--- config.mk ---
export PLATFORM = asap7
export DESIGN_NAME = regfile_write_scheduler_flat
export DESIGN_NICKNAME = d
export VERILOG_FILES = /design/src/rtl/regfile_pkg.sv /design/src/rtl/regfile_write_scheduler_if.sv /design/src/rtl/rr_arbiter2.sv /design/src/rtl/regfile_write_scheduler.sv /design/src/flat_wrapper.sv
export SDC_FILE = /design/constraint.sdc
export NUM_CORES = 1
export LEC_CHECK = 0
export BUFFER_PORTS_ARGS = -buffer_cell BUFx4_ASAP7_75t_R
export CAP_MARGIN = 40
export CORE_UTILIZATION = 40
export CORNER = BC
export CTS_CLUSTER_DIAMETER = 10
export DETAILED_ROUTE_END_ITERATION = 7
export PLACE_DENSITY = 0.68
export SLEW_MARGIN = 30
export SYNTH_ARGS = -nofsm -noshare
export SYNTH_HDL_FRONTEND = slang
export SYNTH_SLANG_ARGS = --single-unit
--- constraint.sdc ---
# times in ps, capacitances in fF
create_clock -name clk -period 330 [get_ports clk]
set_clock_uncertainty 15 [all_clocks]
set_input_delay 66 -clock clk [delete_from_list [all_inputs] [get_ports clk]]
set_output_delay 66 -clock clk [all_outputs]
set_load 5 [all_outputs]
--- src/rtl/regfile_pkg.sv ---
// Shared types and defaults for the register-file write scheduler.
package regfile_pkg;

  localparam int DEF_WIDTH = 64;
  localparam int DEF_DEPTH = 5;
  localparam int NUM_REGS  = 2 ** DEF_DEPTH;

  typedef enum logic {INIT = 1'b0, RUN = 1'b1} state_t;

  typedef enum logic {REQ_A = 1'b0, REQ_B = 1'b1} req_id_t;

endpackage

--- src/rtl/regfile_write_scheduler_if.sv ---
// Requester handshakes plus the register-file write port of the scheduler.
interface regfile_write_scheduler_if #(
  parameter int WIDTH = regfile_pkg::DEF_WIDTH,
  parameter int DEPTH = regfile_pkg::DEF_DEPTH
);

  logic             a_valid;
  logic             a_ready;
  logic [DEPTH-1:0] a_rd;
  logic [WIDTH-1:0] a_data;
  logic             b_valid;
  logic             b_ready;
  logic [DEPTH-1:0] b_rd;
  logic [WIDTH-1:0] b_data;
  logic             regWrite;
  logic [DEPTH-1:0] writeReg;
  logic [WIDTH-1:0] dataWrite;
  logic             init_done;

  modport master (
    output a_valid, a_rd, a_data, b_valid, b_rd, b_data,
    input  a_ready, b_ready, regWrite, writeReg, dataWrite, init_done
  );

  modport slave (
    input  a_valid, a_rd, a_data, b_valid, b_rd, b_data,
    output a_ready, b_ready, regWrite, writeReg, dataWrite, init_done
  );

endinterface

--- src/rtl/rr_arbiter2.sv ---
// Two-way round-robin arbiter; the pointer moves only when a grant is consumed.
module rr_arbiter2
  import regfile_pkg::*;
(
  input  logic       clk,
  input  logic       rst_n,
  input  logic [1:0] req,
  input  logic       advance,
  output logic [1:0] grant
);

  // Remembers who won last; resetting to REQ_B gives A first priority.
  req_id_t last_reg;

  always_comb begin
    grant = req;
    if (req == 2'b11) begin
      grant = (last_reg == REQ_A) ? 2'b10 : 2'b01;
    end
  end

  always_ff @(posedge clk or negedge rst_n) begin
    if (!rst_n) begin
      last_reg <= REQ_B;
    end else if (advance && (grant != 2'b00)) begin
      last_reg <= grant[1] ? REQ_B : REQ_A;
    end
  end

endmodule

--- src/rtl/regfile_write_scheduler.sv ---
// Clears the register file after reset, then merges two writeback streams
// onto the single registered write port with round-robin arbitration.
module regfile_write_scheduler
  import regfile_pkg::*;
#(
  parameter int WIDTH = DEF_WIDTH,
  parameter int DEPTH = DEF_DEPTH
) (
  input  logic                      clk,
  input  logic                      rst_n,
  regfile_write_scheduler_if.slave  bus
);

  state_t           state_reg;
  logic [DEPTH-1:0] sweep_cnt_reg;
  logic             reg_write_reg;
  logic [DEPTH-1:0] write_addr_reg;
  logic [WIDTH-1:0] write_data_reg;
  logic             init_done_reg;

  logic             run;
  logic [1:0]       grant;
  logic             xfer;
  logic [DEPTH-1:0] sel_rd;
  logic [WIDTH-1:0] sel_data;

  // Requests are masked outside RUN, so ready is also low during reset and the sweep.
  assign run = (state_reg == RUN);

  rr_arbiter2 u_arb (
    .clk     (clk),
    .rst_n   (rst_n),
    .req     ({bus.b_valid, bus.a_valid} & {2{run}}),
    .advance (xfer),
    .grant   (grant)
  );

  assign xfer     = |grant;
  assign sel_rd   = grant[1] ? bus.b_rd   : bus.a_rd;
  assign sel_data = grant[1] ? bus.b_data : bus.a_data;

  assign bus.a_ready   = grant[0];
  assign bus.b_ready   = grant[1];
  assign bus.regWrite  = reg_write_reg;
  assign bus.writeReg  = write_addr_reg;
  assign bus.dataWrite = write_data_reg;
  assign bus.init_done = init_done_reg;

  always_ff @(posedge clk or negedge rst_n) begin
    if (!rst_n) begin
      state_reg      <= INIT;
      sweep_cnt_reg  <= DEPTH'(1);
      reg_write_reg  <= 1'b0;
      write_addr_reg <= '0;
      write_data_reg <= '0;
      init_done_reg  <= 1'b0;
    end else begin
      case (state_reg)
        INIT: begin
          // The counter wraps to zero once the top address has been written.
          if (sweep_cnt_reg == '0) begin
            state_reg     <= RUN;
            init_done_reg <= 1'b1;
            reg_write_reg <= 1'b0;
          end else begin
            reg_write_reg  <= 1'b1;
            write_addr_reg <= sweep_cnt_reg;
            write_data_reg <= '0;
            sweep_cnt_reg  <= sweep_cnt_reg + 1'b1;
          end
        end
        RUN: begin
          // Writes to r0 finish the handshake but never reach the port.
          reg_write_reg <= xfer && (sel_rd != '0);
          if (xfer && (sel_rd != '0)) begin
            write_addr_reg <= sel_rd;
            write_data_reg <= sel_data;
          end
        end
        default: state_reg <= INIT;
      endcase
    end
  end

endmodule

--- src/flat_wrapper.sv ---
// flat-port wrapper written by rule: the top's interface ports become plain ports
module regfile_write_scheduler_flat import regfile_pkg::*;
#(
  parameter int WIDTH = DEF_WIDTH,
  parameter int DEPTH = DEF_DEPTH
)
  (clk, rst_n, bus_a_valid, bus_a_rd, bus_a_data, bus_b_valid, bus_b_rd, bus_b_data, bus_a_ready, bus_b_ready, bus_regWrite, bus_writeReg, bus_dataWrite, bus_init_done);
  regfile_write_scheduler_if #(.WIDTH(WIDTH), .DEPTH(DEPTH)) bus_i ();
  input  logic clk;
  input  logic rst_n;
  input wire logic [$bits(bus_i.a_valid)-1:0] bus_a_valid;
  input wire logic [$bits(bus_i.a_rd)-1:0] bus_a_rd;
  input wire logic [$bits(bus_i.a_data)-1:0] bus_a_data;
  input wire logic [$bits(bus_i.b_valid)-1:0] bus_b_valid;
  input wire logic [$bits(bus_i.b_rd)-1:0] bus_b_rd;
  input wire logic [$bits(bus_i.b_data)-1:0] bus_b_data;
  output wire logic [$bits(bus_i.a_ready)-1:0] bus_a_ready;
  output wire logic [$bits(bus_i.b_ready)-1:0] bus_b_ready;
  output wire logic [$bits(bus_i.regWrite)-1:0] bus_regWrite;
  output wire logic [$bits(bus_i.writeReg)-1:0] bus_writeReg;
  output wire logic [$bits(bus_i.dataWrite)-1:0] bus_dataWrite;
  output wire logic [$bits(bus_i.init_done)-1:0] bus_init_done;
  assign bus_i.a_valid = bus_a_valid;
  assign bus_i.a_rd = bus_a_rd;
  assign bus_i.a_data = bus_a_data;
  assign bus_i.b_valid = bus_b_valid;
  assign bus_i.b_rd = bus_b_rd;
  assign bus_i.b_data = bus_b_data;
  assign bus_a_ready = bus_i.a_ready;
  assign bus_b_ready = bus_i.b_ready;
  assign bus_regWrite = bus_i.regWrite;
  assign bus_writeReg = bus_i.writeReg;
  assign bus_dataWrite = bus_i.dataWrite;
  assign bus_init_done = bus_i.init_done;
  regfile_write_scheduler #(.WIDTH(WIDTH), .DEPTH(DEPTH)) u_core (.clk(clk), .rst_n(rst_n), .bus(bus_i));
endmodule
After elaboration in Yosys (flattened, before gate mapping)
Cells that the tools add are included.
{"block": "classes", "add_sub_neg": 1, "eq_ne": 3, "mux": 15, "bitwise": 3, "n_reduce_logical": 9}
{"cell": "64-bit 2-to-1 mux", "count": 3}
{"cell": "64-bit case mux with 2 select lines", "count": 1}
{"cell": "5-bit 2-to-1 mux", "count": 3}
{"cell": "5-bit case mux with 2 select lines", "count": 1}
{"cell": "2-bit AND reduction", "count": 3}
{"cell": "5-bit by 1-bit adder with 5-bit output (second input constant)", "count": 1}
{"cell": "5-bit zero test", "count": 1}
{"cell": "5-bit nonzero test", "count": 1}
{"cell": "1-bit 2-to-1 mux", "count": 4}
{"cell": "2-bit 2-to-1 mux", "count": 2}
{"cell": "2-bit inequality test (second input constant)", "count": 2}
{"cell": "2-bit AND", "count": 1}
{"cell": "2-bit equality test (second input constant)", "count": 1}
{"cell": "1-bit logical AND", "count": 2}
{"cell": "1-bit inverter", "count": 2}
{"cell": "1-bit case mux with 2 select lines", "count": 1}
{"cell": "2-bit nonzero test", "count": 1}
{"cell": "2-bit OR reduction", "count": 1}
{"block": "word_totals", "ff_bits": 78, "input_bits": 142, "elab_cells": 38}

Depth between registers and ports, before layout
Gate-level depths: netlist of the first run.
{"block": "depth", "word_depth": 8, "depth_mapped": 10, "ltp_nobuf": 6}

Hierarchy
From an unflattened synthesis of the first run, not the netlist that was laid out.
{"block": "hier_totals", "hier_cells": 584, "area_unflattened_um2": 73.979}
{"module": "regfile_write_scheduler", "instances": 1, "cells_each": 576, "area_per_inst_um2": 73.002}
{"module": "rr_arbiter2", "instances": 1, "cells_each": 8, "area_per_inst_um2": 0.977}

Worst setup path before layout of the first run
OpenSTA, ideal clock, no wires.
{"block": "synth_timing", "path_type": "input -> register", "start": "input bus_b_valid", "end": "register u_core.write_data_reg[34] (netlist: u_core.bus.dataWrite[34])", "setup_ps": 15.5, "arrival_time_ps": 238.8, "required_time_ps": 299.5, "slack_ps": 60.6, "cell_stages": 9, "path_buffers": 3, "path_cell_list": "INVx1 -> AO211x2 -> INVx2 -> BUFx6f -> OR4x1 -> AO222x2 -> BUFx6f -> BUFx12f -> AOI22x1"}
{"block": "synth_between", "elab_chain_len": 8}
{"item": "from (decl)", "line": "flat_wrapper.sv:14", "text": "input wire logic [$bits(bus_i.b_valid)-1:0] bus_b_valid;"}
{"item": "2-bit AND (*)", "line": "regfile_write_scheduler.sv:33", "text": ".req ({bus.b_valid, bus.a_valid} & {2{run}}),"}
{"item": "2-bit equality test", "line": "rr_arbiter2.sv:17", "text": "if (req == 2'b11) begin"}
{"item": "2-bit 2-to-1 mux (*)", "line": "rr_arbiter2.sv:17"}
{"item": "5-bit 2-to-1 mux", "line": "regfile_write_scheduler.sv:39", "text": "assign sel_rd = grant[1] ? bus.b_rd : bus.a_rd;"}
{"item": "5-bit nonzero test", "line": "regfile_write_scheduler.sv:75", "text": "if (xfer && (sel_rd != '0)) begin"}
{"item": "1-bit logical AND", "line": "regfile_write_scheduler.sv:75"}
{"item": "2-bit inequality test (no source line)"}
{"item": "2-bit AND reduction (no source line)"}
{"item": "to (signal assigned)", "line": "regfile_write_scheduler.sv:77", "text": "write_data_reg <= sel_data;"}
{"item": "to (decl)", "line": "regfile_write_scheduler.sv:18", "text": "logic [WIDTH-1:0] write_data_reg;"}
Mark *: on every way between the ends. The rest lies on a longest branch, timed or not. The select of a mux whose other input is x is not followed.
A chain may end at the register's enable or synchronous reset.

Worst setup path after layout of the first run
{"block": "layout_timing", "start": "register u_core.state_reg (netlist: u_core.run)", "end": "output bus_a_ready"}
{"block": "layout_between", "elab_chain_len": 3}
{"item": "from (decl)", "line": "regfile_write_scheduler.sv:14", "text": "state_t state_reg;"}
{"item": "from (signal assigned)", "line": "regfile_write_scheduler.sv:51", "text": "state_reg <= INIT;"}
{"item": "from (signal assigned)", "line": "regfile_write_scheduler.sv:62", "text": "state_reg <= RUN;"}
{"item": "from (signal assigned)", "line": "regfile_write_scheduler.sv:80", "text": "default: state_reg <= INIT;"}
{"item": "2-bit AND (*)", "line": "regfile_write_scheduler.sv:33"}
{"item": "2-bit equality test", "line": "rr_arbiter2.sv:17"}
{"item": "2-bit 2-to-1 mux (*)", "line": "rr_arbiter2.sv:17"}
{"item": "to (decl)", "line": "flat_wrapper.sv:17", "text": "output wire logic [$bits(bus_i.a_ready)-1:0] bus_a_ready;"}
Mark *: on every way between the ends. The rest lies on a longest branch, timed or not.

==> parameters.txt, run 1 <==
Parameter                              Value

Power and ir drop
  Switching Power ... 0.3592 mW
  PD cells ... 10540 nW/um^2
  Flop pwr share ... 36.3%
  Fraction of power spent switching nets ... 34.48%
  Peak supply drop ... 3540 uV
  Fraction of power consumed by the clock network ... 23.6%
  Combinational Power Share ... 40.0%
  Overall power consumption ... 1.042 mW
  Internal power component ... 0.6825 mW
  Static Leakage ... 50.61 nW

Die
  Placeable core area ... 176.5 um^2
  Starting density of the core ... 40.72%
  Total Die Area ... 237.2 um^2
  Die X ... 15.40 um
  Std-Cell Rows ... 49
  Num ports ... 215
  Die height ... 15.40 um

Finish
  Largest register FFs ... 64
  Ratio of cells with drive above 1 in the final layout ... 38.43%
  Post-route non-filler standard cell count ... 954
  Area taken by multi-input logic gates ... 28.31 um^2
  Area growth from synthesis to layout ... 37.54%
  Storage element area ... 29.57 um^2
  Number of fillers in the final layout ... 952
  Number of nets in the layout ... 994
  Antenna diodes ... 0
  Final design utilization ... 56.00%

STA
  Worst Max-Slew Pin Slew ... 162.5 ps
  Final setup slack of the worst path ... 29.23 ps
  Final worst path period share ... 91.14%
  Final total negative setup slack ... 0 ps
  Minimum clock period ... 300.8 ps
  Final hold violation count ... 0
  Count of final max-slew check failures ... 0
  Total setup violations reported at the end of the flow ... 0
  Worst-case headroom to the max-slew limit ... 49.21%
  Unrepaired setup endpoints after global routing ... false
  Maximum operating frequency ... 3.325 GHz

Worst setup path
  Required time worst endpoint ... 249 ps
  Critical Path Sink Type ... output pin
  Critical path data arrival time ... 220 ps
  Crit start category ... register
  Worst-path fanout max ... 73
  Setup Crit Path Kind ... register to output pin

GRT
  Maximum number of pins on one net before global-route repair ... 74
  Total grt overflow ... 0
  First-pass GRT wire length ... 2860 um
  GRT Resource Usage Total ... 9.134%
  Number of global-route vias before repair ... 5980

Route
  Number of vias in the routed layout ... 6115
  Vias per cell ... 6.410
  Count of unresolved DRC violations after routing ... 0
  Count of nets left with antenna violations after detail routing ... 0
  DRC violation total after the first TritonRoute iteration ... 159
  Count of TritonRoute iterations in the first routing pass ... 4
  Final routed wirelength across all metal layers ... 1772 um
  Routed wirelength normalized by instance count ... 1.857 um

Clocking
  CTS max path bufs ... 2
  Setup fix buffers added after clock tree synthesis ... 0
  CTS tree ... built
  CTS root buffer ... BUFx4_ASAP7_75t_R
  Hold Buf Count CTS ... 0
  Worst-path clk slew ... 18 ps
  Level count of the clock H-tree ... 3
  Clock buffers created by TritonCTS ... 9
  Number of cells upsized or downsized after cts ... 0
  Clock latency on the worst-skew pair ... 47 ps
  TritonCTS sink count ... 78

Yosys
  Post-Syn Instances ... 578
  Count of unique library cells instantiated by Yosys ... 29
  Share of async-settable or async-resettable flops after synthesis ... 100.0%
  Number of synthesized register bits ... 78
  Yosys warns ... 1
  Syn Area/Cell ... 0.1243 um^2
  Main synth FF type ... DFFASRHQNx1_ASAP7_75t_R
  Part of the Yosys area used for sequential elements ... 41.15%
  Post-Syn Area ... 71.85 um^2

Placement
  Sum of net half-perimeters after detailed placement ... 1422 um
  Placement-stage worst setup slack ... 19.06 ps
  Count of buffers from port buffering ... 214
  Number of placed instances with taps included ... 939
  Final GP Congestion ... 0.5578

Worst hold path
  Classification of the worst-slack hold path ... input port to asynchronous set/reset pin

Run status
  Result of the run ... complete, no violations

Flow run
  Max capacitance violation total ... 0
-- final timing paths --
path	from	endpoint	slack (ps)	cells past startpoint
min in group clk	u_core.bus.dataWrite[38]	u_core.bus.dataWrite[38]	24	1
hold reg to reg	u_core.bus.dataWrite[38]	u_core.bus.dataWrite[38]	24	1
setup / recovery	u_core.run	bus_a_ready	29	5
setup reg to reg	u_core.run	u_core.bus.dataWrite[5]	44	7
max in group asynchronous	rst_n	u_core.bus.dataWrite[61]	209	2
hold / removal	rst_n	u_core.bus.dataWrite[49]	8	1
-- area by class of cell --
type                            count  share of cell area [%]
Sequential cell                    78                   29.92
Multi-Input combinational cell    244                   28.65
Timing Repair Buffer              232                   23.99
Inverter                          209                   9.280
Tie cell                           78                   3.452
Tap cell                           98                   2.892
Clock buffer                       13                   1.652
Clock inverter                      2                  0.1623
-- routing by layer --
layer  vias to the layer above  wire length (um)  share of wire, %  track usage, %
M3                         449               847                48           17.71
M6                           0                 0                 0               0
M5                           0               118               6.7           3.609
M1                        2332                 -                 -               -
M4                         140               183                10           4.271
M2                        3194               622                35           19.32
M7                           -                 0                 0               0
-- cells in the mapped netlist, types with 3 or more instances --
library cell,number,share of area [%]
AO21x1_ASAP7_75t_R,6,0.73
NOR2x1_ASAP7_75t_R,3,0.37
NAND2x1_ASAP7_75t_R,3,0.37
XNOR2x2_ASAP7_75t_R,4,0.89
BUFx3_ASAP7_75t_R,5,0.61
BUFx12f_ASAP7_75t_R,6,2.2
OR3x1_ASAP7_75t_R,69,8.4
BUFx2_ASAP7_75t_R,32,3.2
AO32x1_ASAP7_75t_R,3,0.49
AND3x1_ASAP7_75t_R,4,0.49
AO221x1_ASAP7_75t_R,3,0.61
AND2x2_ASAP7_75t_R,5,0.61
INVx1_ASAP7_75t_R,207,13
AOI22x1_ASAP7_75t_R,64,13
DFFASRHQNx1_ASAP7_75t_R,78,41
OA211x2_ASAP7_75t_R,65,11
-- layout by cell type (no fill, tap or decap), drive strengths merged --
| cell | n |
|---|---|
| AND2 | 5 |
| AND3 | 4 |
| AND4 | 2 |
| AO21 | 6 |
| AO211 | 1 |
| AO221 | 3 |
| AO222 | 1 |
| AO32 | 3 |
| AOI21 | 1 |
| AOI22 | 64 |
| BUF | 245 |
| DFFASRHQN | 78 |
| INV | 211 |
| NAND2 | 3 |
| NAND3 | 2 |
| NOR2 | 3 |
| OA211 | 65 |
| OA31 | 2 |
| OR2 | 2 |
| OR3 | 69 |
| OR4 | 2 |
| OR5 | 2 |
| TIEHI | 78 |
| XNOR2 | 4 |
-- critical path: stages (launching register included) --
cell and delay [ps]:
DFFASRHQNx1_ASAP7_75t_R 48, BUFx6f_ASAP7_75t_R 33, INVx1_ASAP7_75t_R 15, BUFx3_ASAP7_75t_R 21, OA211x2_ASAP7_75t_R 29, BUFx4_ASAP7_75t_R 22
-- through the flow --
| stage | hold slack [ps] | cell area [um^2] |
|---|---|---|
| detailed placement | 23.35 | 97.03 |
| floorplan | 22.22 | 75.22 |
| global route | 8.763 | 98.82 |
| finish | 8.204 | 98.82 |
| global placement | 23.25 | 97.03 |
| CTS | 17.20 | 98.82 |
-- power by group through the flow --
stage          Clock (mW)  Sequential (mW)  Combinational, mW
6_report            0.246            0.378              0.417
3_5_place_dp            0            0.386              0.418
4_1_cts             0.250            0.378              0.419
5_1_grt             0.260            0.381              0.434
3_3_place_gp            0            0.386              0.416
2_1_floorplan           0            0.381              0.258
-- logic make-up (layout without fill, tap and decap cells) --
kind of cell	after synthesis	in the layout	share of synthesized area, %
AND/OR/NAND/NOR	94	94	11.81
buffers and inverters	255	456	19.38
AO/OA/AOI/OAI	146	146	26.70
flip-flops	78	78	41.15
XOR/XNOR	4	4	0.8929
other	1	78	0.06088
(Power assumes the default switching activity.)
==> inputs of run 2 (changes only) <==
--- a/config.mk
+++ b/config.mk
@@ -5,13 +5,15 @@
 export SDC_FILE = /design/constraint.sdc
 export NUM_CORES = 1
 export LEC_CHECK = 0
+export ABC_AREA = 1
 export BUFFER_PORTS_ARGS = -buffer_cell BUFx4_ASAP7_75t_R
 export CAP_MARGIN = 40
 export CORE_UTILIZATION = 40
 export CORNER = BC
 export CTS_CLUSTER_DIAMETER = 10
 export DETAILED_ROUTE_END_ITERATION = 7
-export PLACE_DENSITY = 0.68
+export PLACE_DENSITY = 0.67
+export REMOVE_ABC_BUFFERS = 1
 export SLEW_MARGIN = 30
 export SYNTH_ARGS = -nofsm -noshare
 export SYNTH_HDL_FRONTEND = slang
==> run 2 against run 1 <==
Via count rose by 4.5%; cell count rose by 2.5%; sequential share of layout area fell by 2.6 points; clock-buffer cell count did not move; worst setup slack got worse by 14 ps; worst hold slack improved by 6.2 ps; maximum frequency fell by 4.5%; power rose by 0.74%; non-clock buffer count fell by 3; largest power group unchanged.
==> parameters.txt, run 2 <==
Parameter                              Value

STA
  Final worst path period share ... 95.45%
  Final total negative setup slack ... 0 ps
  Unrepaired setup endpoints after global routing ... false
  Maximum operating frequency ... 3.175 GHz
  Worst Max-Slew Pin Slew ... 168.1 ps
  Total setup violations reported at the end of the flow ... 0
  Minimum clock period ... 315.0 ps
  Final hold violation count ... 0
  Count of final max-slew check failures ... 0
  Worst-case headroom to the max-slew limit ... 47.48%

Finish
  Finished Cell Area ... 108.2 um^2
  Most common library cell in the layout ignoring fill and taps ... BUFx4_ASAP7_75t_R
  Largest register FFs ... 64
  Commonest cells after routing, fill and taps aside ... BUFx4_ASAP7_75t_R (224), INVx1_ASAP7_75t_R (84), NAND2x1_ASAP7_75t_R (78), DFFASRHQNx1_ASAP7_75t_R (78), TIEHIx1_ASAP7_75t_R (78)
  Number of nets in the layout ... 1014
  Antenna diodes ... 0
  Final design utilization ... 55.94%
  Ratio of cells with drive above 1 in the final layout ... 29.45%
  Area growth from synthesis to layout ... 36.08%
  Post-route non-filler standard cell count ... 978

GRT
  Number of global-route vias before repair ... 6383
  First-pass GRT wire length ... 3120 um
  GRT Resource Usage Total ... 9.172%
  Maximum number of pins on one net before global-route repair ... 73
  Total grt overflow ... 0

Placement
  Count of buffers from port buffering ... 214
  Placed Instance Area ... 106.0 um^2
  Number of placed instances with taps included ... 962
  Sum of net half-perimeters after detailed placement ... 1398 um
  Final GP Congestion ... 0.5430

Route
  DRC violation total after the first TritonRoute iteration ... 147
  Number of vias in the routed layout ... 6391
  Vias per cell ... 6.535
  Routed wirelength normalized by instance count ... 1.971 um
  M3 routed wirelength ... 908 um
  M4 routed WL ... 167 um
  Count of nets left with antenna violations after detail routing ... 0
  Count of unresolved DRC violations after routing ... 0
  Count of TritonRoute iterations in the first routing pass ... 4
  Routed length on M2 ... 734 um
  Final routed wirelength across all metal layers ... 1928 um

Die
  Total Die Area ... 259.0 um^2
  Die X ... 16.10 um
  Num ports ... 215
  Std-Cell Rows ... 51
  Starting density of the core ... 41.11%
  Placeable core area ... 193.3 um^2
  Die height ... 16.10 um

Power and ir drop
  Switching Power ... 0.3854 mW
  Static Leakage ... 59.69 nW
  Combinational Power Share ... 43.6%
  Peak supply drop ... 2537 uV
  Flop pwr share ... 32.7%
  Fraction of power spent switching nets ... 36.72%
  Internal power component ... 0.6640 mW
  PD cells ... 9703 nW/um^2
  Fraction of power consumed by the clock network ... 23.8%

Clocking
  TritonCTS sink count ... 78
  Clock latency on the worst-skew pair ... 48 ps
  Setup fix buffers added after clock tree synthesis ... 0
  CTS tree ... built
  CTS max path bufs ... 2
  Worst-path clk slew ... 18 ps
  Clock buffers created by TritonCTS ... 9
  Level count of the clock H-tree ... 3
  CTS root buffer ... BUFx4_ASAP7_75t_R

Worst setup path
  Crit start category ... register
  Delay contributed by the slowest stage of the critical path ... 59 ps
  Cell at the slowest stage of the critical path ... DFFASRHQNx1_ASAP7_75t_R
  Setup Crit Path Kind ... register to output pin
  Critical path data arrival time ... 234 ps
  Worst-path fanout max ... 68
  Required time worst endpoint ... 249 ps
  List of cells traversed by the critical path ... INVx2, BUFx4, OA211x2, BUFx4
  Critical Path Sink Type ... output pin
  Most frequent CP cell ... BUFx4_ASAP7_75t_R

Yosys
  Top cell type's share of synthesized area ... 37.20%
  Most used standard cell by instance count after synthesis ... INVx1_ASAP7_75t_R
  Top cell types by occurrence after synthesis ... INVx1_ASAP7_75t_R (85), NAND2x1_ASAP7_75t_R (80), DFFASRHQNx1_ASAP7_75t_R (78)
  Number of synthesized register bits ... 78
  Part of the Yosys area used for sequential elements ... 37.20%
  Syn Area/Cell ... 0.1309 um^2
  Largest area contributor in the netlist ... DFFASRHQNx1_ASAP7_75t_R
  Largest cells by area after synthesis ... DFFASRHQNx1_ASAP7_75t_R (37%), NAND3x1_ASAP7_75t_R (15%), OAI21x1_ASAP7_75t_R (11%)
  Post-Syn Instances ... 607
  Main synth FF type ... DFFASRHQNx1_ASAP7_75t_R
  Yosys warns ... 1
  Share of async-settable or async-resettable flops after synthesis ... 100.0%
  Post-Syn Area ... 79.48 um^2
  Count of unique library cells instantiated by Yosys ... 22

Flow run
  Max capacitance violation total ... 0

Run status
  Result of the run ... complete, no violations

Worst hold path
  Classification of the worst-slack hold path ... input port to asynchronous set/reset pin
[run 2: cell types whose count changed in the layout (fill, tap and decap cells not counted), sizes merged, moves of 6 or more]
| cell | before | now |
|---|---|---|
| NAND3 | 2 | 73 |
| AOI22 | 64 | 0 |
| INV | 211 | 91 |
| OA211 | 65 | 1 |
| AO21 | 6 | 73 |
| NOR2 | 3 | 9 |
| NAND2 | 3 | 81 |
| OR3 | 69 | 0 |
| AND3 | 4 | 66 |
| OAI21 | 0 | 76 |
[run 2: worst max-delay path: cells and delay by family, from the launching register on]
family / cells / cell delay [ps]
AO/OA/AOI/OAI: 1 / 48
flip-flops: 1 / 59
buffers and inverters: 3 / 76
[run 2: through the flow]
stage / hold WS [ps] / setup WS, ps / power (mW)
2_1_floorplan: 20.93 / -308.4 / 0.6509
3_3_place_gp: 22.96 / 56.57 / 0.8044
3_5_place_dp: 22.59 / 50.45 / 0.8085
4_1_cts: 21.76 / 6.585 / 1.056
5_1_grt: 19.93 / 3.745 / 1.083
6_report: 14.36 / 15.02 / 1.049
[run 2: layer usage]
metal,part of all wire [%],GRT usage [%]
M2,38,20.65
M3,47,17.76
M4,8.7,2.907
M5,6.1,3.642
M6,0,0
M7,0,0
[run 2: kinds of logic after synthesis]
family | after synthesis | share of synthesized area, %
and+or+nand+nor | 231 | 32.29
AOI/OAI and AO/OA | 153 | 19.78
buffers and inverters | 141 | 10.07
DFF | 78 | 37.20
xor gates and xnor gates | 3 | 0.6054
other | 1 | 0.05504
[run 2: final cells by class]
type | count | area [um^2]
Fill cell | 1081 | 85.18
Multi-Input combinational cell | 387 | 41.98
Sequential cell | 78 | 29.57
Timing Repair Buffer | 229 | 24.45
Inverter | 89 | 3.980
Tie cell | 78 | 3.412
Tap cell | 102 | 2.974
Clock buffer | 13 | 1.633
Clock inverter | 2 | 0.1604
[run 2: what timing repair did]
item                                    CTS  global route
endpoints found under the setup margin    1             0
hold buffers                              0             0
resized for setup                         1             0
[run 2: power by group through the flow]
stage                     registers (mW)  logic (mW)  clock network [mW]
after floorplan                    0.349       0.302                   0
after global placement             0.351       0.454                   0
after detailed placement           0.351       0.458                   0
after CTS                          0.343       0.459               0.254
after global routing               0.344       0.475               0.264
final                              0.343       0.457               0.249
[run 2: final timing paths]
kind	startpoint	end	slack, ps	cells past startpoint
max	u_core.run	bus_a_ready	15	4
min	rst_n	u_core.bus.dataWrite[12]	14	1
max reg2reg	u_core.run	u_core.bus.writeReg[4]	34	8
min reg2reg	u_core.bus.init_done	u_core.bus.init_done	23	1
max in group asynchronous	rst_n	u_core.bus.dataWrite[53]	204	2
min in group clk	u_core.bus.init_done	u_core.bus.init_done	23	1
==> inputs of run 3 (changes only) <==
--- a/config.mk
+++ b/config.mk
@@ -12,6 +12,7 @@
 export CORNER = BC
 export CTS_CLUSTER_DIAMETER = 10
 export DETAILED_ROUTE_END_ITERATION = 7
+export MAX_ROUTING_LAYER = M5
 export PLACE_DENSITY = 0.67
 export REMOVE_ABC_BUFFERS = 1
 export SLEW_MARGIN = 30
==> run 3 against run 2 <==
Critical path depth unchanged; power decreased by 2.0%; non-clock buffer count unchanged; flip-flop and latch count unchanged; die area stayed put; worst setup slack better by 0.11 ps; sequential power about the same; maximum frequency about the same; cell count unchanged; clock power down 7%; global-route usage up 2.6 points; core utilization shrank 0.091 points.
==> parameters.txt, run 3 (synthesis gave the netlist of run 2 again) <==
Parameter                              Value

Power and ir drop
  Static Leakage ... 59.49 nW
  PD cells ... 9526 nW/um^2
  Overall power consumption ... 1.029 mW
  Peak supply drop ... 2611 uV

Placement
  Placement-stage worst setup slack ... 53.76 ps
  Sum of net half-perimeters after detailed placement ... 1375 um
  Count of buffers from port buffering ... 214
  Placed Instance Area ... 106.0 um^2
  Final GP Congestion ... 0.5888

Clocking
  Clock buffers created by TritonCTS ... 9
  CTS root buffer ... BUFx4_ASAP7_75t_R
  Setup fix buffers added after clock tree synthesis ... 0
  CTS tree ... built
  Worst-path clk slew ... 19 ps
  Hold Buf Count CTS ... 0
  TritonCTS sink count ... 78
  Number of cells upsized or downsized after cts ... 1
  Level count of the clock H-tree ... 3
  Clock latency on the worst-skew pair ... 47 ps
  CTS max path bufs ... 2

Worst setup path
  Critical path data arrival time ... 234 ps
  Crit start category ... register
  List of cells traversed by the critical path ... INVx2, BUFx4, OA211x2, BUFx4
  Critical path buffer and inverter count ... 3
  Critical Path Sink Type ... output pin
  Cell at the slowest stage of the critical path ... DFFASRHQNx1_ASAP7_75t_R
  Top cell family by delay on the critical path ... buffers and inverters
  Setup Crit Path Kind ... register to output pin
  Delay contributed by the slowest stage of the critical path ... 59 ps
  Required time worst endpoint ... 249 ps
  Worst-path fanout max ... 68
  Most frequent CP cell ... BUFx4_ASAP7_75t_R

STA
  Worst-case headroom to the max-slew limit ... 50.49%
  Final hold violation count ... 0
  Total setup violations reported at the end of the flow ... 0
  Unrepaired setup endpoints after global routing ... false
  Final worst path period share ... 95.41%
  Final setup slack of the worst path ... 15.14 ps
  Minimum clock period ... 314.9 ps
  Count of final max-slew check failures ... 0
  Worst Max-Slew Pin Slew ... 158.4 ps
  Maximum operating frequency ... 3.176 GHz
  Final total negative setup slack ... 0 ps

Route
  Count of unresolved DRC violations after routing ... 0
  Routed wirelength normalized by instance count ... 1.963 um
  Vias per cell ... 6.537
  Number of vias in the routed layout ... 6393
  M4 routed WL ... 136 um
  Count of TritonRoute iterations in the first routing pass ... 6
  Count of nets left with antenna violations after detail routing ... 0
  DRC violation total after the first TritonRoute iteration ... 131
  Final routed wirelength across all metal layers ... 1920 um
  M3 routed wirelength ... 897 um
  Routed length on M2 ... 785 um

Finish
  Largest register FFs ... 64
  Finished Cell Area ... 108.0 um^2
  Final design utilization ... 55.85%
  Antenna diodes ... 0
  Most common library cell in the layout ignoring fill and taps ... BUFx4_ASAP7_75t_R
  Commonest cells after routing, fill and taps aside ... BUFx4_ASAP7_75t_R (224), INVx1_ASAP7_75t_R (84), NAND2x1_ASAP7_75t_R (78), DFFASRHQNx1_ASAP7_75t_R (78), TIEHIx1_ASAP7_75t_R (78)
  Number of nets in the layout ... 1014
  Number of fillers in the final layout ... 1094
  Ratio of cells with drive above 1 in the final layout ... 29.45%
  Area growth from synthesis to layout ... 35.86%

Worst hold path
  Classification of the worst-slack hold path ... input port to asynchronous set/reset pin

GRT
  Total grt overflow ... 0
  Layer with the highest usage after global routing ... M2
  Fraction of M2 tracks used by global routing ... 21.16%
  GRT Resource Usage Total ... 11.75%
  M3 global-route usage ... 17.22%
  Maximum number of pins on one net before global-route repair ... 73
  M4 GRT Util ... 2.590%
  Number of global-route vias before repair ... 6425
  First-pass GRT wire length ... 3091 um

Die
  Starting density of the core ... 41.11%
  Total Die Area ... 259.0 um^2
  Die height ... 16.10 um
  Die X ... 16.10 um
  Num ports ... 215
  Placeable core area ... 193.3 um^2
  Std-Cell Rows ... 51

Run status
  Result of the run ... complete, no violations

Flow run
  Max capacitance violation total ... 0
run 3: power breakdown:
part           switching (mW)  total (mW)  internal, mW
Sequential             0.0124       0.343         0.331
Combinational           0.250       0.455         0.205
Clock                   0.123       0.231         0.108
run 3: worst paths after layout:
kind	to	slack [ps]	depth (start not counted)	from
max in group asynchronous	u_core.bus.dataWrite[37]	203	2	rst_n
worst max-delay path	bus_a_ready	15	4	u_core.run
worst max register to register	u_core.bus.dataWrite[10]	74	7	u_core.sweep_cnt_reg[1]
min in group clk	u_core.bus.init_done	23	1	u_core.bus.init_done
worst min-delay path	u_core.bus.dataWrite[12]	9	1	rst_n
worst min register to register	u_core.bus.init_done	23	1	u_core.bus.init_done
run 3: through the flow:
stage                     cells  hold slack (ps)
after floorplan             632            20.93
after global placement      962            23.00
after detailed placement    962            22.20
after CTS                   977            21.03
after global routing        978            10.87
final                       978            8.960
run 3: per-layer routing:
| layer | part of all wire (%) | vias up |
|---|---|---|
| M5 | 5.2 | 0 |
| M4 | 7.1 | 120 |
| M2 | 41 | 3467 |
| M1 | - | 2428 |
| M7 | 0 | - |
| M6 | 0 | 0 |
| M3 | 47 | 378 |
run 3: cell type report:
class                           instances  area [um^2]  area share (%)
Inverter                               89        3.980           3.686
Multi-Input combinational cell        387        41.98           38.87
Tap cell                              102        2.974           2.755
Sequential cell                        78        29.57           27.38
Clock buffer                           12        1.400           1.296
Clock inverter                          3       0.2187          0.2025
Timing Repair Buffer                  229        24.45           22.64
Tie cell                               78        3.412           3.160
